--- config.mk ---
export PLATFORM = asap7
export DESIGN_NAME = barrel_sprite_renderer
export DESIGN_NICKNAME = d
export VERILOG_FILES = /design/src/rtl/barrel_sprite_renderer.sv
export SDC_FILE = /design/constraint.sdc
export NUM_CORES = 1
export LEC_CHECK = 0
export ABC_AREA = 1
export BUFFER_PORTS_ARGS = -buffer_cell BUFx2_ASAP7_75t_R
export CORE_UTILIZATION = 45
export CORNER = WC
export CTS_BUF_LIST = BUFx4_ASAP7_75t_R BUFx8_ASAP7_75t_R BUFx16f_ASAP7_75t_R
export DETAILED_ROUTE_END_ITERATION = 10
export GPL_TIMING_DRIVEN = 0
export PLACE_DENSITY = 0.66
export SLEW_MARGIN = 30
export SYNTH_ARGS = -nofsm -noshare
export SYNTH_HDL_FRONTEND = slang
export SYNTH_SLANG_ARGS = --single-unit
--- constraint.sdc ---
# times in ps, capacitances in fF
create_clock -name Clk -period 1421 [get_ports Clk]
set_input_delay 213.15 -clock Clk [delete_from_list [all_inputs] [get_ports Clk]]
set_output_delay 213.15 -clock Clk [all_outputs]
set_load 1 [all_outputs]
--- src/rtl/barrel_sprite_renderer.sv ---
// -----------------------------------------------------------------------------
// barrel_sprite_renderer
//
// Purpose:
//   Renders the barrel sprite once per animation frame. On a frame tick it
//   erases the box it drew last time (using the background colour), then
//   draws a SIZE x SIZE barrel at the newly sampled position. Pixels stream
//   to the shared 160x120 VGA adapter, one pixel per granted cycle.
//
// Ports:
//   Clk        in   1  system clock
//   ResetN     in   1  synchronous, active-low reset
//   posX       in   8  barrel top-left X from the motion stage
//   posY       in   7  barrel top-left Y from the motion stage
//   frameTick  in   1  one-cycle pulse at the start of an animation frame
//   gnt        in   1  VGA write grant; a pixel is consumed only when high
//   req        out  1  request to the arbiter (erase or draw pass active)
//   vgaPlot    out  1  write strobe to the VGA adapter
//   vgaXo      out  8  pixel X
//   vgaYo      out  7  pixel Y
//   vgaColour  out  3  pixel colour (0 whenever vgaPlot is low)
//   busy       out  1  renderer is not idle
//   done       out  1  one-cycle pulse when a frame render completes
//
// States:
//   state   | meaning
//   --------+---------------------------------------------------------------
//   S_IDLE  | waiting for a frame tick (or a tick merged while busy)
//   S_ERASE | painting the previously drawn box with BG_COL
//   S_DRAW  | painting the sprite at the newly latched position
//   S_DONE  | one cycle: commit the new position as the drawn one
// -----------------------------------------------------------------------------
module barrel_sprite_renderer #(
    parameter int          SIZE     = 5,
    parameter logic [2:0]  BG_COL   = 3'b000,
    parameter logic [2:0]  RIM_COL  = 3'b110,
    parameter logic [2:0]  BODY_COL = 3'b100,
    parameter int          SCR_W    = 160,
    parameter int          SCR_H    = 120
) (
    input  logic        Clk,
    input  logic        ResetN,
    input  logic [7:0]  posX,
    input  logic [6:0]  posY,
    input  logic        frameTick,
    input  logic        gnt,
    output logic        req,
    output logic        vgaPlot,
    output logic [7:0]  vgaXo,
    output logic [6:0]  vgaYo,
    output logic [2:0]  vgaColour,
    output logic        busy,
    output logic        done
);

    typedef enum logic [1:0] {
        S_IDLE  = 2'd0,
        S_ERASE = 2'd1,
        S_DRAW  = 2'd2,
        S_DONE  = 2'd3
    } state_t;

    localparam logic [2:0] LAST   = 3'(SIZE - 1);
    localparam logic [8:0] LIM_X  = 9'(SCR_W);
    localparam logic [7:0] LIM_Y  = 8'(SCR_H);

    state_t      state;
    state_t      state_next;

    logic [2:0]  cx;
    logic [2:0]  cy;
    logic [7:0]  new_x;
    logic [6:0]  new_y;
    logic [7:0]  drawn_x;
    logic [6:0]  drawn_y;
    logic        drawn_valid;
    logic        pending;

    logic        active;
    logic        consume;
    logic        last_pix;
    logic        start;
    logic        same_pos;

    logic [7:0]  base_x;
    logic [6:0]  base_y;
    logic [8:0]  sum_x;
    logic [7:0]  sum_y;
    logic        in_bounds;
    logic        edge_x;
    logic        edge_y;
    logic [2:0]  sprite_col;
    logic [2:0]  pix_col;

    // ------------------------------------------------------------------
    // Control decode
    // ------------------------------------------------------------------
    assign active   = (state == S_ERASE) || (state == S_DRAW);
    assign consume  = active && gnt;
    assign last_pix = (cx == LAST) && (cy == LAST);
    assign start    = (state == S_IDLE) && (frameTick || pending);
    // Compared against the live position: it is the value being latched on
    // the same edge, so the decision matches what will be drawn.
    assign same_pos = drawn_valid && (posX == drawn_x) && (posY == drawn_y);

    // ------------------------------------------------------------------
    // State register
    // ------------------------------------------------------------------
    always_ff @(posedge Clk) begin
        if (!ResetN) begin
            state <= S_IDLE;
        end else begin
            state <= state_next;
        end
    end

    // ------------------------------------------------------------------
    // Next-state logic
    // ------------------------------------------------------------------
    always_comb begin
        state_next = state;
        case (state)
            S_IDLE: begin
                if (start) begin
                    if (!drawn_valid) begin
                        state_next = S_DRAW;
                    end else if (same_pos) begin
                        state_next = S_DONE;
                    end else begin
                        state_next = S_ERASE;
                    end
                end
            end
            S_ERASE: begin
                if (consume && last_pix) begin
                    state_next = S_DRAW;
                end
            end
            S_DRAW: begin
                if (consume && last_pix) begin
                    state_next = S_DONE;
                end
            end
            S_DONE: begin
                state_next = S_IDLE;
            end
            default: begin
                state_next = S_IDLE;
            end
        endcase
    end

    // ------------------------------------------------------------------
    // Datapath registers: raster counters, positions, tick merging
    // ------------------------------------------------------------------
    always_ff @(posedge Clk) begin
        if (!ResetN) begin
            cx          <= '0;
            cy          <= '0;
            new_x       <= '0;
            new_y       <= '0;
            drawn_x     <= '0;
            drawn_y     <= '0;
            drawn_valid <= 1'b0;
            pending     <= 1'b0;
        end else begin
            if (start) begin
                new_x   <= posX;
                new_y   <= posY;
                pending <= 1'b0;
            end else if (frameTick && (state != S_IDLE)) begin
                // All ticks arriving during a frame collapse into one rerun;
                // the position is sampled when that rerun starts.
                pending <= 1'b1;
            end

            // Both passes walk the same raster; wrapping to zero at the end
            // of a pass leaves the counters ready for the next pass.
            if (consume) begin
                if (cx == LAST) begin
                    cx <= '0;
                    if (cy == LAST) begin
                        cy <= '0;
                    end else begin
                        cy <= cy + 3'd1;
                    end
                end else begin
                    cx <= cx + 3'd1;
                end
            end

            if (state == S_DONE) begin
                drawn_x     <= new_x;
                drawn_y     <= new_y;
                drawn_valid <= 1'b1;
            end
        end
    end

    // ------------------------------------------------------------------
    // Pixel address and clipping
    // ------------------------------------------------------------------
    always_comb begin
        base_x = new_x;
        base_y = new_y;
        if (state == S_ERASE) begin
            base_x = drawn_x;
            base_y = drawn_y;
        end
    end

    // One extra bit so a sprite hanging off the right/bottom edge clips
    // instead of wrapping to the opposite side of the screen.
    assign sum_x     = {1'b0, base_x} + {6'b0, cx};
    assign sum_y     = {1'b0, base_y} + {5'b0, cy};
    assign in_bounds = (sum_x < LIM_X) && (sum_y < LIM_Y);

    // ------------------------------------------------------------------
    // Sprite colour: transparent corners, rim on the border, body inside
    // ------------------------------------------------------------------
    assign edge_x = (cx == 3'd0) || (cx == LAST);
    assign edge_y = (cy == 3'd0) || (cy == LAST);

    always_comb begin
        sprite_col = BODY_COL;
        if (edge_x && edge_y) begin
            sprite_col = BG_COL;
        end else if (edge_x || edge_y) begin
            sprite_col = RIM_COL;
        end
    end

    assign pix_col = (state == S_ERASE) ? BG_COL : sprite_col;

    // ------------------------------------------------------------------
    // Outputs
    // ------------------------------------------------------------------
    assign req       = active;
    assign busy      = (state != S_IDLE);
    assign done      = (state == S_DONE);
    assign vgaPlot   = consume && in_bounds;
    // Coordinates stay valid through a grant stall so the adapter sees a
    // stable address until the pixel is actually taken.
    assign vgaXo     = active ? sum_x[7:0] : 8'd0;
    assign vgaYo     = active ? sum_y[6:0] : 7'd0;
    assign vgaColour = vgaPlot ? pix_col : 3'd0;

endmodule

--- asap7_excerpts/config.mk ---
# From asap7/config.mk (excerpt)
# The design's config.mk overrides what is set with ?=.
export DONT_USE_CELLS          = *x1p*_ASAP7* *xp*_ASAP7*
export DONT_USE_CELLS          += SDF* ICG*
export PLACE_DENSITY ?= 0.60
export MIN_ROUTING_LAYER       ?= M2
export MIN_CLK_ROUTING_LAYER   ?= M4
export MAX_ROUTING_LAYER       ?= M7
--- asap7_excerpts/tech.lef ---
# From asap7/lef/asap7_tech_1x_201209.lef (excerpt)
LAYER M1
  TYPE ROUTING ;
  DIRECTION VERTICAL ;
  PITCH 0.036 ;
  WIDTH 0.018 ;
END M1
LAYER M2
  TYPE ROUTING ;
  DIRECTION HORIZONTAL ;
  WIDTH 0.018 ;
  PITCH 0.045 0.036 ;
END M2
LAYER M3
  TYPE ROUTING ;
  DIRECTION VERTICAL ;
  PITCH 0.036 ;
  WIDTH 0.018 ;
END M3
LAYER M4
  TYPE ROUTING ;
  DIRECTION HORIZONTAL ;
  PITCH 0.048 ;
  WIDTH 0.024 ;
END M4
LAYER M5
  TYPE ROUTING ;
  DIRECTION VERTICAL ;
  PITCH 0.048 ;
  WIDTH 0.024 ;
END M5
LAYER M6
  TYPE ROUTING ;
  DIRECTION HORIZONTAL ;
  PITCH 0.064 ;
  WIDTH 0.032 ;
END M6
LAYER M7
  TYPE ROUTING ;
  DIRECTION VERTICAL ;
  PITCH 0.064 ;
  WIDTH 0.032 ;
  TYPE ROUTING ;
  DIRECTION VERTICAL ;
END M7
# From asap7/lef/asap7sc7p5t_28_R_1x_220121a.lef (excerpt)
SITE asap7sc7p5t
  CLASS CORE ;
  SIZE 0.054 BY 0.270 ;
END asap7sc7p5t
--- asap7_excerpts/setRC.tcl ---
# From asap7/setRC.tcl (excerpt)
# kohm/um and fF/um, for estimates until the routed wires are extracted.
set_layer_rc -layer M2 -resistance 4.62311E-02 -capacitance 1.84542E-01
set_layer_rc -layer M3 -resistance 3.63251E-02 -capacitance 1.53955E-01
set_layer_rc -layer M4 -resistance 2.03083E-02 -capacitance 1.89434E-01
set_layer_rc -layer M5 -resistance 1.93005E-02 -capacitance 1.71593E-01
set_layer_rc -layer M6 -resistance 1.18619E-02 -capacitance 1.76146E-01
set_layer_rc -layer M7 -resistance 1.25311E-02 -capacitance 1.47030E-01
set_wire_rc -signal -resistance 3.23151E-02 -capacitance 1.73323E-01
set_wire_rc -clock -resistance 5.13971E-02 -capacitance 1.44549E-01
--- asap7_excerpts/cells.lib ---
/* Excerpt of the cell library that the flow read, with its values unchanged. It holds, for a
   selection of cell families, the type with the most instances after synthesis of the first run. It
   also covers part of the worst setup path after layout of the first run. Some of that path's arcs
   have their delay table, with only the index points near the path's slews and loads. Of an arc's
   conditions, only those that set its delay on the path are kept. The other tables are samples, cut
   to their first index points. All files have the units and conditions of the first. Other cells,
   attributes and tables are omitted. */
/* asap7/lib/NLDM/asap7sc7p5t_AO_RVT_SS_nldm_211120.lib.gz */
library (asap7sc7p5t_AO_RVT_SS_nldm_211120) {
  delay_model : table_lookup;
  capacitive_load_unit (1,ff);
  leakage_power_unit : "1pW";
  time_unit : "1ps";
  voltage_unit : "1V";
  input_threshold_pct_fall : 50;
  input_threshold_pct_rise : 50;
  nom_temperature : 100;
  nom_voltage : 0.63;
  output_threshold_pct_fall : 50;
  output_threshold_pct_rise : 50;
  slew_lower_threshold_pct_fall : 10;
  slew_lower_threshold_pct_rise : 10;
  slew_upper_threshold_pct_fall : 90;
  slew_upper_threshold_pct_rise : 90;
  operating_conditions (PVT_0P63V_100C) {
    process : 1;
    temperature : 100;
    voltage : 0.63;
  }
  lu_table_template (delay_template_7x7_x1) {
    variable_1 : input_net_transition;
    variable_2 : total_output_net_capacitance;
  }
  cell (AOI21x1_ASAP7_75t_R) {
    area : 0.11664;
    pin (Y) {
      direction : output;
      function : "(!A1 * !B) + (!A2 * !B)";
      timing () {
        related_pin : "B";
        timing_sense : negative_unate;
        timing_type : combinational;
        when : "(A1 * !A2)";
        cell_fall (delay_template_7x7_x1) {
          index_1 ("40, 80");
          index_2 ("0.72, 1.44, 2.88, 5.76");
          values ( \
            "19.1656, 23.3249, 30.1635, 41.1507", \
            "25.931, 31.9735, 41.4654, 55.6346" \
          );
        }
      }
    }
    pin (A1) {
      direction : input;
      capacitance : 1.02945;
    }
    pin (A2) {
      direction : input;
      capacitance : 0.885352;
    }
    pin (B) {
      direction : input;
      capacitance : 1.06635;
    }
  }
}
/* asap7/lib/NLDM/asap7sc7p5t_INVBUF_RVT_SS_nldm_220122.lib.gz */
library (asap7sc7p5t_INVBUF_RVT_SS_nldm_211120) {
  lu_table_template (delay_template_7x7_x1) {
    variable_1 : input_net_transition;
    variable_2 : total_output_net_capacitance;
  }
  cell (INVx1_ASAP7_75t_R) {
    area : 0.04374;
    leakage_power () {
      value : 707.158;
    }
    pin (Y) {
      direction : output;
      function : "!A";
    }
    pin (A) {
      direction : input;
      capacitance : 0.578766;
    }
  }
  cell (INVx3_ASAP7_75t_R) {
    area : 0.0729;
    pin (Y) {
      direction : output;
      function : "!A";
      timing () {
        related_pin : "A";
        timing_sense : negative_unate;
        timing_type : combinational;
        cell_rise (delay_template_7x7_x1) {
          index_1 ("20, 40, 80");
          index_2 ("5.76, 11.52");
          values ( \
            "22.6516, 35.0887", \
            "30.0672, 42.6919", \
            "40.5314, 56.9898" \
          );
        }
      }
    }
    pin (A) {
      direction : input;
      capacitance : 1.64217;
    }
  }
}
/* asap7/lib/NLDM/asap7sc7p5t_OA_RVT_SS_nldm_211120.lib.gz */
library (asap7sc7p5t_OA_RVT_SS_nldm_211120) {
  power_lut_template (power_template_7x7_x1) {
    variable_1 : input_transition_time;
    variable_2 : total_output_net_capacitance;
  }
  cell (OA21x2_ASAP7_75t_R) {
    area : 0.10206;
    leakage_power () {
      value : 2495.68;
    }
    pin (Y) {
      direction : output;
      function : "(A1 * B) + (A2 * B)";
      internal_power () {
        related_pin : "B";
        when : "(!A1 * A2)";
        rise_power (power_template_7x7_x1) {
          index_1 ("5, 10");
          index_2 ("1.44, 2.88");
          values ( \
            "0.137654, 0.143701", \
            "0.135728, 0.141562" \
          );
        }
      }
    }
    pin (A1) {
      direction : input;
      capacitance : 0.513005;
    }
    pin (A2) {
      direction : input;
      capacitance : 0.542924;
    }
    pin (B) {
      direction : input;
      capacitance : 0.531608;
    }
  }
}
/* asap7/lib/NLDM/asap7sc7p5t_SEQ_RVT_SS_nldm_220123.lib */
library (asap7sc7p5t_SEQ_RVT_SS_nldm_220123) {
  power_lut_template (passive_power_template_7x1) {
    variable_1 : input_transition_time;
  }
  cell (DFFHQNx1_ASAP7_75t_R) {
    area : 0.2916;
    leakage_power () {
      value : 3148.24;
    }
    pin (QN) {
      direction : output;
      function : "IQN";
    }
    pin (CLK) {
      direction : input;
      capacitance : 0.446638;
      internal_power () {
        when : "(!D * !QN)";
        fall_power (passive_power_template_7x1) {
          index_1 ("5, 10");
          values ( \
            "0.451302, 0.449199" \
          );
        }
      }
    }
    pin (D) {
      direction : input;
      capacitance : 0.524726;
    }
    ff (IQN,IQNN) {
      clocked_on : "CLK";
      next_state : "!D";
    }
  }
}
/* asap7/lib/NLDM/asap7sc7p5t_SIMPLE_RVT_SS_nldm_211120.lib.gz */
library (asap7sc7p5t_SIMPLE_RVT_SS_nldm_211120) {
  lu_table_template (delay_template_7x7_x1) {
    variable_1 : input_net_transition;
    variable_2 : total_output_net_capacitance;
  }
  cell (AND3x1_ASAP7_75t_R) {
    area : 0.08748;
    pin (Y) {
      direction : output;
      function : "(A * B * C)";
      timing () {
        related_pin : "B";
        timing_sense : positive_unate;
        timing_type : combinational;
        cell_rise (delay_template_7x7_x1) {
          index_1 ("40, 80");
          index_2 ("0.72, 1.44, 2.88");
          values ( \
            "42.0792, 47.922, 58.1606", \
            "49.7232, 55.8127, 66.2877" \
          );
        }
      }
    }
    pin (A) {
      direction : input;
      capacitance : 0.548668;
    }
    pin (B) {
      direction : input;
      capacitance : 0.511133;
    }
    pin (C) {
      direction : input;
      capacitance : 0.510343;
    }
  }
  cell (NOR3x1_ASAP7_75t_R) {
    area : 0.16038;
    pin (Y) {
      direction : output;
      function : "(!A * !B * !C)";
      timing () {
        related_pin : "A";
        timing_sense : negative_unate;
        timing_type : combinational;
        cell_rise (delay_template_7x7_x1) {
          index_1 ("20, 40");
          index_2 ("2.88, 5.76, 11.52");
          values ( \
            "31.8136, 50.4361, 87.2315", \
            "37.4939, 56.0092, 92.7643" \
          );
        }
      }
    }
    pin (A) {
      direction : input;
      capacitance : 1.23665;
    }
    pin (B) {
      direction : input;
      capacitance : 1.19875;
    }
    pin (C) {
      direction : input;
      capacitance : 1.15363;
    }
  }
  cell (XNOR2x2_ASAP7_75t_R) {
    area : 0.16038;
    pin (Y) {
      direction : output;
      function : "(A * B) + (!A * !B)";
      timing () {
        related_pin : "B";
        timing_sense : negative_unate;
        timing_type : combinational;
        when : "!A";
        cell_fall (delay_template_7x7_x1) {
          index_1 ("40, 80");
          index_2 ("1.44, 2.88, 5.76, 11.52");
          values ( \
            "61.3654, 66.9726, 76.0082, 91.496", \
            "69.093, 74.6678, 83.7015, 99.2027" \
          );
        }
      }
    }
    pin (A) {
      direction : input;
      capacitance : 0.902191;
    }
    pin (B) {
      direction : input;
      capacitance : 0.858791;
    }
  }
}
# Cells and area after synthesis of the first run, for the excerpt's cell types
# synth_cells_by_type
cell	count	area_um2
OA21x2	52	5.307
INVx1	46	2.012
DFFHQNx1	40	11.664
AOI21x1	31	3.616
AND3x1	10	0.875
NOR3x1	7	1.123
XNOR2x2	6	0.962
INVx3	2	0.146
types not in the excerpt (20)	150	15.469
all cells	344	41.174

# Cell delays on the worst setup path of the routed design of the first run
# Extracted parasitics: loads include the wires, and delays are computed at the effective capacitance, not at the whole load.
# layout_launch
path_kind	reg-to-output
launch_clk_at_ps	79.9
# layout_path_arcs
cell	arc	edges	input_wire_delay_ps	input_transition_ps	fanout	load_cap_fF	cell_delay_ps	t_out_ps
DFFHQNx1	CLK -> QN	rise -> fall	0.0	34.9	3	4.69	112.7	192.5
INVx3	A -> Y	fall -> rise	0.3	75.3	7	9.13	48.1	241.0
NAND2x2	B -> Y	rise -> fall	0.8	63.9	2	1.80	22.3	264.1
BUFx6f	A -> Y	fall -> fall	0.1	25.0	10	11.74	38.0	302.2
NAND2x1	B -> Y	fall -> rise	3.1	30.6	2	2.15	30.7	336.1
AND3x1	B -> Y	rise -> rise	0.3	49.3	3	2.73	58.9	395.3
AOI21x1	B -> Y	rise -> fall	0.2	48.6	2	2.36	29.8	425.3
NOR3x1	A -> Y	fall -> rise	0.3	33.2	3	3.01	36.3	461.8
XNOR2x2	B -> Y	rise -> fall	0.2	56.4	2	2.89	70.1	532.2
NOR2x2	A -> Y	fall -> rise	0.2	26.4	3	3.56	26.5	558.9
NOR3x1	A -> Y	rise -> fall	0.2	36.1	1	0.66	21.2	580.4
BUFx2	A -> Y	fall -> fall	0.1	25.5	1	1.24	34.2	614.7
# layout_capture
arrival_time_ps	614.8
required_ps	1207.9
slack_ps	593.1

==> summary.md, run 1 <==
| Metric | Value |
|---|---|
| Critical path type | `reg2out` |
| DRC viols | `0` |
| Yosys warns | `1` |
| Overall die area | `134 sq um` |
| Area grow syn2layout | `13.5%` |
| Register area share after synthesis | `28.3%` |
| Fin area | `46.7 sq um` |
| LEAKAGE | `582 nW` |
| Global-route wire length before repair | `1330 um` |
| Dpl hpwl | `657 um` |
| Num CTS Buffers | `5` |
| Worst path most repeated cell | `NOR3x1` |
| Layout cell share with drive strength beyond 1 | `39.5%` |
| Final Power | `79.2 uW` |
| Buffers and inverters on the worst path | `3` |
| CTS tree | `built` |
| Ports | `41` |
| Pin count of the biggest net entering global routing | `12` |
| Worst EP arrival | `615 ps` |
| Worst min path class | `reg2reg` |
| Post-synth top cells | `OA21x2, INVx1, DFFHQNx1, AOI21x1, NAND2x1` |
| Starting Density | `45.8%` |
| Die W | `11.6 um` |
| CP required | `1208 ps` |
| Most frequent cell after synthesis | `OA21x2` |
| Post-Route Utilization | `52.0%` |
| Post-synth top area share | `28.3%` |
| Layout Skew | `5.28 ps` |
| Final Setup Violations | `0` |
| Mean post-synth cell area | `0.120 sq um` |
| # hold bufs at CTS | `0` |
| Yosys reg bits | `40` |
| Max_cap viols | `0` |
| Cts repair resizes | `0` |
| Fin. Hold Viols | `0` |
| Crit-path leading delay family | `simple AND/OR/NAND/NOR gates` |
| Worst Setup End Kind | `output port` |
| Pre-CTS setup slack | `687 ps` |
| Cell taking the most area after synthesis | `DFFHQNx1` |
| Clk buf depth | `2` |
| Async set-or-reset flop fraction in the synthesized netlist | `0%` |
| Layout Nets | `410` |
| Placed cell area | `46.1 sq um` |
| Core area | `89.8 sq um` |
| Slew headroom | `58.9%` |
| Setup TNS | `0 ps` |
| Postcts setup bufs | `0` |
| GRT Util Overall | `7.75%` |
| Drt total wl | `831 um` |
| Drt initial violations | `27` |
| Tcrit/Tclk final | `58.3%` |
| Outcome | `completed` |
| Final hold slack | `87.4 ps` |
| Clock period minus worst slack | `828 ps` |
| H-tree depth | `2` |
| Top cells by area, synth | `DFFHQNx1, OA21x2, AOI21x1` |
| RSZ-0062 raised after global routing | `no` |
| Crit Path Max Fanout | `10` |
| Worst-Skew Late Latency | `81 ps` |
| Largest stage delay, worst path | `113 ps` |
| Die Height | `11.6 um` |
| Post-route ant nets | `0` |
| Detailed-router iteration count before antenna repair | `6` |
| GPL Wtd Cong | `0.523` |
| Wirelength per Cell | `1.81 um` |
| Fmax | `1.21 GHz` |
| Post-Layout Cell Count | `460` |
| Site Rows | `35` |
| Cell count after placement | `453` |
| Syn nets | `364` |
| Vias in the first global route | `2791` |
| Post-Syn Area | `41.2 sq um` |
| Via-to-Cell Ratio | `6.42` |
| Antenna cells | `0` |
| Vias | `2951` |
| Clock sinks | `40` |
| Cell count after synthesis | `344` |
| CTS root buffer | `BUFx4` |
| Crit path launch type | `flop` |
| Worst-path clk slew | `35 ps` |
| Final WS setup | `593 ps` |
| PortBufs | `39` |
| Cell chain of the critical path | `INVx3 > NAND2x2 > BUFx6f > NAND2x1 > AND3x1 > AOI21x1 > NOR3x1 > XNOR2x2 > NOR2x2 > NOR3x1 > BUFx2` |
| Worst slew pin tran | `132 ps` |
| Pwr dens | `1700 mW/mm^2` |
| Yosys cell types | `28` |
| Max Slew Vio Count | `0` |
| GR Overflow Total | `0` |
| Primary FF master, synth | `DFFHQNx1` |
| Max VDD drop | `523 uV` |
| CP max-delay cell | `DFFHQNx1` |
==> cells by family (layout without fill, tap and decap cells) <==
| group | count (synthesis) | in the layout | synth area share, % |
|---|---|---|---|
| flops | 40 | 40 | 28.3 |
| other cells | 1 | 1 | 0.106 |
| simple gates | 94 | 94 | 23.0 |
| buf+inv | 64 | 110 | 8.68 |
| xor+xnor | 19 | 19 | 7.44 |
| compound gates | 125 | 125 | 31.9 |
| fa+ha+maj | 1 | 1 | 0.496 |
==> cells in the final DEF (no fill, tap or decap), drive strengths merged, types with 2 or more instances in the layout <==
master  instances
INV            49
NOR3            7
OAI21          18
AND3           10
NAND2          27
AND2           14
AOI21          31
XNOR2           6
NAND3           4
NOR2           22
XOR2           13
OR3             7
AND4            2
BUF            61
OA21           52
AO21           23
DFFHQN         40
==> layout make-up <==
type	count	area, sq um
buffer	16	1.41
clock inverter	1	0.0583
clock buffer	6	0.612
inverter	48	2.16
tie	1	0.0437
tap	70	2.04
sequential	40	11.7
timing repair buffer	39	2.84
multi-input combinational	239	25.9
fill	522	43.1
==> worst register-to-register path, stage delays in order, from the launching register on <==
cell and delay (ps):
DFFHQNx1 112, BUFx6f 53, XOR2x1 45, NAND2x1 33, OR3x1 48, BUFx3 37, OR3x1 61, NAND3x1 41
AO21x1 40, AND2x4 28
==> state kept, by name, summed over array words and instances, names as in the netlist <==
name and count:
cy 3, new_x 8, pending 1, drawn_x 8, state 2, drawn_y 7
new_y 7, drawn_valid 1, cx 3
==> power by group <==
| part | internal, mW | switching, mW |
|---|---|---|
| logic | 0.0147 | 0.0174 |
| registers | 0.0300 | 0.00196 |
| clock network | 0.00611 | 0.00841 |
| total | 0.0509 | 0.0277 |
==> routing by layer <==
metal	share of wire (%)	wire length [um]	vias up	track usage [%]
M7	0	0	-	0
M6	0	0	0	0
M5	2.0	17	0	1.69
M4	6.4	53	21	2.17
M3	47	393	122	15.0
M2	44	366	1595	18.9
M1	-	-	1213	-
==> final timing paths <==
kind	slack (ps)	cells after the start	from	end
hold / removal	87	1	drawn_y[4]	drawn_y[4]
setup reg to reg	908	9	state[0]	state[0]
hold reg to reg	87	1	drawn_y[4]	drawn_y[4]
setup / recovery	593	11	state[0]	vgaColour[2]
Power figures use the tool's default switching activity.
==> inputs of run 2 (changes only) <==
--- a/config.mk
+++ b/config.mk
@@ -5,7 +5,7 @@
 export SDC_FILE = /design/constraint.sdc
 export NUM_CORES = 1
 export LEC_CHECK = 0
-export ABC_AREA = 1
+export ABC_AREA = 0
 export BUFFER_PORTS_ARGS = -buffer_cell BUFx2_ASAP7_75t_R
 export CORE_UTILIZATION = 45
 export CORNER = WC
==> constraint.sdc (replaced) <==
# times in ps, capacitances in fF
create_clock -name Clk -period 840 [get_ports Clk]
set_input_delay 126 -clock Clk [delete_from_list [all_inputs] [get_ports Clk]]
set_output_delay 126 -clock Clk [all_outputs]
set_load 1 [all_outputs]
==> run 2 against run 1 <==
  * Count of clock-buffer cells in the layout unchanged
  * Highest routed layer unchanged
  * Sequential share of layout area down 0.34 points
  * Critical path type unchanged
  * Register-to-register slack worse by 560 ps
  * Via count up 2.9%
  * Critical endpoint is now vgaXo[6]
  * Worst setup slack worse by 490 ps
  * Global-route usage about the same
  * Area after synthesis up 1.6%
==> summary.md, run 2 <==
| Metric | Value |
|---|---|
| Worst Setup EP | `vgaXo[6]` |
| CTS tree | `built` |
| Top cells by area, synth | `DFFHQNx1, OA211x2, BUFx2` |
| Die Height | `11.6 um (+0.64%)` |
| Post-Layout Cell Count | `464 (+0.87%)` |
| Async set-or-reset flop fraction in the synthesized netlist | `0% (unchanged)` |
| Slew headroom | `67.3% (+8.4 points)` |
| Register area share after synthesis | `27.9% (-0.43 points)` |
| Final WS setup | `99.0 ps (-494 ps)` |
| Clock period minus worst slack | `741 ps` |
| H-tree depth | `2 (unchanged)` |
| Fin. Hold Viols | `0 (unchanged)` |
| DRC viols | `0 (unchanged)` |
| Post-route ant nets | `0 (unchanged)` |
| Global-route wire length before repair | `1320 um (-0.75%)` |
| Worst EP arrival | `615 ps (about the same)` |
| Layout Skew | `4.96 ps (-0.318 ps)` |
| Worst Setup SP | `state[1]` |
| Clock sinks | `40 (unchanged)` |
| Post-Syn Area | `41.8 sq um (+1.6%)` |
| RSZ-0062 raised after global routing | `no` |
| Reg2Reg Depth | `8 (-1)` |
| Outcome | `completed` |
| Worst slew pin tran | `105 ps (-26.8 ps)` |
| Detailed-router iteration count before antenna repair | `4 (-2)` |
| CP max-delay cell | `DFFHQNx1` |
| Combinational Power Share | `38.6% (-2.5 points)` |
| Worst path most repeated cell | `BUFx2` |
| Wirelength per Cell | `1.81 um (+0.21%)` |
| Switching portion of total power | `30.9% (-4.1 points)` |
| Area grow syn2layout | `13.3%` |
| Largest stage delay, worst path | `102 ps (-11 ps)` |
| Internal | `88.0 uW (+73%)` |
| Max_cap viols | `0 (unchanged)` |
| Overall die area | `135 sq um (+1.3%)` |
| Crit path launch type | `flop` |
| Postcts setup bufs | `0 (unchanged)` |
| Most frequent cell after synthesis | `BUFx2` |
| Dpl hpwl | `642 um (-2.3%)` |
| Clk buf depth | `2 (unchanged)` |
| Clk pwr share | `19.1% (+0.8 points)` |
| Mean post-synth cell area | `0.120 sq um (+0.39%)` |
| R2R Path Start | `state[0]` |
| Vias in the first global route | `2759 (-1.1%)` |
| Site Rows | `35 (unchanged)` |
| Fmax | `1.35 GHz` |
| Layout Nets | `414 (+0.98%)` |
| Pwr dens | `2710 mW/mm^2 (+60%)` |
| Max Slew Vio Count | `0 (unchanged)` |
| CTS root buffer | `BUFx4` |
| Num CTS Buffers | `5 (unchanged)` |
| Yosys reg bits | `40 (unchanged)` |
| Net switching power | `39.7 uW (+43%)` |
| Cell count after synthesis | `348 (+1.2%)` |
| Pin count of the biggest net entering global routing | `12 (unchanged)` |
| Starting Density | `46.0% (+0.19 points)` |
| R2R Setup Slk | `350 ps (-559 ps)` |
| Ports | `41 (unchanged)` |
| Primary FF master, synth | `DFFHQNx1` |
| Cell count after placement | `457 (+0.88%)` |
| Tcrit/Tclk final | `88.2%` |
| Antenna cells | `0 (unchanged)` |
| Crit Path Max Fanout | `10 (unchanged)` |
| Final Setup Violations | `0 (unchanged)` |
| Cell chain of the critical path | `BUFx2 > NAND2x1 > BUFx2 > AO21x1 > OR3x1 > AO211x2 > XOR2x2 > AND2x2 > BUFx2` |
| PortBufs | `39 (unchanged)` |
| Cts repair resizes | `0 (unchanged)` |
| Worst min path class | `in2reg` |
| Pre-CTS setup slack | `194 ps (-493 ps)` |
| Top flop regs | `drawn_x (8), new_x (8)` |
| GRT Util Overall | `7.74% (-0.017 points)` |
| Critical path type | `reg2out` |
| Syn nets | `368 (+1.1%)` |
| Worst-Skew Late Latency | `81 ps (about the same)` |
| Worst-path clk slew | `34 ps (about the same)` |
| # hold bufs at CTS | `0 (unchanged)` |
| Via-to-Cell Ratio | `6.54 (+2.0%)` |
| R2R Path End | `state[1]` |
| Vias | `3036 (+2.9%)` |
| Seq pwr share | `42.3% (+1.8 points)` |
| Most common library cell in the layout ignoring fill and taps | `BUFx2` |
| Max VDD drop | `873 uV (+67%)` |
| Drt total wl | `840 um (+1.1%)` |
| CP required | `714 ps (-494 ps)` |
| Cell taking the most area after synthesis | `DFFHQNx1` |
| Worst Setup End Kind | `output port` |
| Most used cells in the layout excluding fill and tap cells | `BUFx2, DFFHQNx1, OA211x2, NAND2x1, INVx1` |
| LEAKAGE | `643 nW (+10%)` |
| GR Overflow Total | `0 (unchanged)` |
| Die W | `11.6 um (+0.64%)` |
| Post-synth top cells | `BUFx2, DFFHQNx1, OA211x2, NAND2x1, INVx1` |
| Core area | `90.8 sq um (+1.1%)` |
| Layout cell share with drive strength beyond 1 | `55.1% (+16 points)` |
| Yosys warns | `1 (unchanged)` |
| GPL Wtd Cong | `0.510 (-2.6%)` |
| Post-synth top area share | `27.9% (-0.43 points)` |
| Setup TNS | `0 ps (unchanged)` |
| Drt initial violations | `45 (+67%)` |
| Yosys cell types | `36 (+29%)` |
==> run 2: changes by cell type after synthesis, sizes merged, moves of 6 or more <==
cell and delta:
AOI21 -27, OA211 +36, AND2 +7, BUF +38, OR2 +9, XNOR2 +18
INV -20, AND3 +9, OA21 -41, NOR3 -6, OAI21 -17, NOR2 -18
NAND2 +8
==> run 2: cell families (layout without fill, tap and decap cells) <==
logic type / after synthesis / count (layout) / synth area share, %
xor+xnor: 33 / 33 / 12.7
other cells: 1 / 1 / 0.105
simple gates: 108 / 108 / 23.7
compound gates: 83 / 83 / 22.4
flops: 40 / 40 / 27.9
fa+ha+maj: 1 / 1 / 0.488
buf+inv: 82 / 128 / 12.7
==> run 2: layer usage <==
layer  GRT usage (%)  wire length, um
M5              1.99               23
M2              18.2              361
M6                 0                0
M3              15.1              392
M4              2.45               63
M7                 0                0
==> run 2: power by group through the flow <==
stage,clock network (mW),registers [mW],logic (mW)
3_3_place_gp,0,0.0560,0.0494
4_1_cts,0.0251,0.0542,0.0498
6_report,0.0245,0.0542,0.0495
2_1_floorplan,0,0.0553,0.0407
5_1_grt,0.0262,0.0545,0.0521
3_5_place_dp,0,0.0560,0.0497
==> run 2: critical path, delay by kind of cell, from the launching register on <==
| family | cells | cell delay, ps |
|---|---|---|
| compound gates | 2 | 98 |
| xor+xnor | 1 | 51 |
| buf+inv | 3 | 156 |
| flops | 1 | 102 |
| simple gates | 3 | 123 |
==> run 2: layout make-up <==
type,instances,area [sq um]
Fill cell,531,43.5
Multi-Input combinational cell,225,24.8
Buffer,54,4.10
Clock inverter,1,0.0583
Tap cell,70,2.04
Inverter,28,1.22
Clock buffer,6,0.612
Tie cell,1,0.0437
Timing Repair Buffer,39,2.84
Sequential cell,40,11.7
==> run 2: worst min-delay path by stage <==
stage                      from          end  slack (ps)  cells past startpoint
floorplan           drawn_valid  drawn_valid         104                      2
global placement    drawn_valid  drawn_valid         107                      2
detailed placement  drawn_valid  drawn_valid         107                      2
CTS                      ResetN     state[0]          85                      3
global route             ResetN     state[0]          87                      3
finish                   ResetN     state[0]          87                      3
==> run 2: metrics by stage <==
stage | hold WS [ps] | cell area, sq um | power (mW) | utilization (%)
6_report | 86.5 | 47.4 | 0.128 | 52.2
5_1_grt | 87.5 | 47.4 | 0.133 | 52.2
4_1_cts | 85.0 | 47.4 | 0.129 | 52.2
3_5_place_dp | 107 | 46.7 | 0.106 | 51.4
3_3_place_gp | 107 | 46.7 | 0.105 | 51.4
2_1_floorplan | 104 | 41.8 | 0.0960 | -
==> inputs of run 3 (changes only) <==
--- a/config.mk
+++ b/config.mk
@@ -13,6 +13,7 @@
 export DETAILED_ROUTE_END_ITERATION = 10
 export GPL_TIMING_DRIVEN = 0
 export PLACE_DENSITY = 0.66
+export REMOVE_ABC_BUFFERS = 1
 export SLEW_MARGIN = 30
 export SYNTH_ARGS = -nofsm -noshare
 export SYNTH_HDL_FRONTEND = slang
==> run 3 against run 2 <==
  * Total power decreased by 0.97%
  * Sequential power up 2%
  * Utilization shrank 3.1 points
  * Worst setup slack got worse by 60 ps
  * First-iteration DRC count grew 110%
  * Global-route usage decreased by 1.1 points
  * Register-to-register slack got worse by 60 ps
  * Clock skew shrank 0.55 ps
  * Count of clock-buffer cells in the layout unchanged
  * Maximum frequency fell by 7.5%
  * Die area stayed put
  * Cell area shrank 5.9%
  * Highest routed layer unchanged
==> summary.md, run 3 (same netlist as run 2, synthesis figures left out) <==
| Metric | Value |
|---|---|
| Outcome | `completed` |
| Crit path launch type | `flop` |
| Num CTS Buffers | `5 (unchanged)` |
| Vias in the first global route | `2705 (-2.0%)` |
| Tcrit/Tclk final | `95.4% (+7.2 points)` |
| Pwr dens | `2850 mW/mm^2 (+5.3%)` |
| Worst min path class | `in2reg` |
| Die Height | `11.6 um (unchanged)` |
| H-tree depth | `2 (unchanged)` |
| Overall die area | `135 sq um (unchanged)` |
| Final Setup Violations | `0 (unchanged)` |
| Placed cell area | `43.5 sq um (-6.8%)` |
| Clock period minus worst slack | `801 ps (+60.2 ps)` |
| Drt initial violations | `95 (+110%)` |
| Drt total wl | `759 um (-9.6%)` |
| RSZ-0062 raised after global routing | `no` |
| Layout cell share with drive strength beyond 1 | `50.4% (-4.6 points)` |
| Area grow syn2layout | `6.59%` |
| GRT Util Overall | `6.68% (-1.1 points)` |
| Min-delay src | `frameTick` |
| Most used cells in the layout excluding fill and tap cells | `DFFHQNx1, BUFx2, OA211x2, NAND2x1, INVx1` |
| Clock sinks | `40 (unchanged)` |
| Max VDD drop | `929 uV (+6.3%)` |
| Critical path type | `reg2out` |
| Fillcell total | `527 (-0.75%)` |
| Post-route ant nets | `0 (unchanged)` |
| LEAKAGE | `584 nW (-9.1%)` |
| Post-Route Utilization | `49.1% (-3.1 points)` |
| Max_cap viols | `0 (unchanged)` |
| Crit Path Max Fanout | `18 (+8)` |
| Core area | `90.8 sq um (unchanged)` |
| Layout Nets | `368 (-11%)` |
| Top flop regs | `drawn_x (8), new_x (8)` |
| Setup TNS | `0 ps (unchanged)` |
| Site Rows | `35 (unchanged)` |
| Worst EP arrival | `675 ps (+60 ps)` |
| Wirelength per Cell | `1.81 um (about the same)` |
| Worst slew pin tran | `180 ps (+74.9 ps)` |
| Fmax | `1.25 GHz (-7.5%)` |
| Final Power | `127 uW (-0.97%)` |
| Hold path cells | `2 (-1)` |
| CP required | `714 ps (about the same)` |
| # hold bufs at CTS | `0 (unchanged)` |
| Hold Path End | `pending` |
| GPL Wtd Cong | `0.538 (+5.5%)` |
| Via-to-Cell Ratio | `6.70 (+2.5%)` |
| Starting Density | `46.0% (unchanged)` |
| CTS root buffer | `BUFx4` |
| Dpl hpwl | `558 um (-13%)` |
| Layout Skew | `4.41 ps (-0.549 ps)` |
| Fin area | `44.6 sq um (-5.9%)` |
| R2R Path Start | `state[0]` |
| Worst-path clk slew | `35 ps (about the same)` |
| Antenna cells | `0 (unchanged)` |
| Max Slew Vio Count | `0 (unchanged)` |
| Vias | `2809 (-7.5%)` |
| GR Overflow Total | `0 (unchanged)` |
| Slew headroom | `43.8% (-23 points)` |
| Clk buf depth | `2 (unchanged)` |
| Pin count of the biggest net entering global routing | `39 (+27)` |
| Worst Setup End Kind | `output port` |
| CTS tree | `built` |
| R2R Path End | `state[1]` |
| Reg2Reg Depth | `6 (-2)` |
| Ports | `41 (unchanged)` |
| R2R Setup Slk | `290 ps (-60 ps)` |
| Fin. Hold Viols | `0 (unchanged)` |
| Detailed-router iteration count before antenna repair | `4 (unchanged)` |
| PortBufs | `39 (unchanged)` |
| Worst-Skew Late Latency | `81 ps (about the same)` |
| Global-route wire length before repair | `1190 um (-9.6%)` |
| Die W | `11.6 um (unchanged)` |
| DRC viols | `0 (unchanged)` |
run 3: worst max-delay path by stage:
| stage | startpoint | to | slack [ps] |
|---|---|---|---|
| 2_1_floorplan | state[1] | vgaPlot | 143 |
| 3_3_place_gp | state[0] | vgaColour[1] | 22 |
| 6_report | state[0] | vgaColour[1] | 39 |
| 4_1_cts | state[1] | vgaPlot | 12 |
| 3_5_place_dp | state[0] | vgaColour[1] | 24 |
| 5_1_grt | state[0] | vgaColour[1] | 15 |
run 3: area by class of cell:
cell class	count	area (sq um)	share of cell area, %
inverters	28	1.25	2.81
repair buffers	47	3.89	8.73
tie cells	1	0.0437	0.0981
multi-input cells	225	24.9	55.8
flip-flops and latches	40	11.7	26.2
clock inverters	2	0.117	0.262
well taps	70	2.04	4.58
clock buffers	6	0.685	1.54
run 3: routing by layer:
layer | wire (um) | vias to the layer above | GRT usage [%] | share of wire, %
M1 | - | 1142 | - | -
M2 | 306 | 1512 | 14.9 | 40
M3 | 371 | 123 | 13.8 | 49
M4 | 57 | 32 | 1.92 | 7.5
M5 | 24 | 0 | 1.78 | 3.2
M6 | 0 | 0 | 0 | 0
M7 | 0 | - | 0 | 0
run 3: power breakdown:
part	switching [mW]	internal (mW)	total, mW
registers	0.00510	0.0501	0.0554
clock network	0.0147	0.0120	0.0268
logic	0.0192	0.0252	0.0449
run 3: what timing repair did:
item                       CTS  global route
setup buffers                0             1
pin swaps                    0             0
resized for setup            2             1
setup endpoints to repair   12             3
run 3: worst max-delay path: stages (launching register included):
cell and delay (ps):
DFFHQNx1 144, INVx3 72, NAND2x2 70, AO21x1 59, AO221x2 65, AO21x2 45, OA211x2 52, AND4x2 53
BUFx2 30
run 3: per-stage QoR:
stage | worst slack [ps] | instances | hold WS (ps)
detailed placement | 24.2 | 410 | 109
global route | 14.6 | 419 | 90.4
finish | 38.9 | 419 | 92.6
floorplan | 143 | 294 | 104
CTS | 12.5 | 418 | 92.9
global placement | 22.2 | 403 | 107
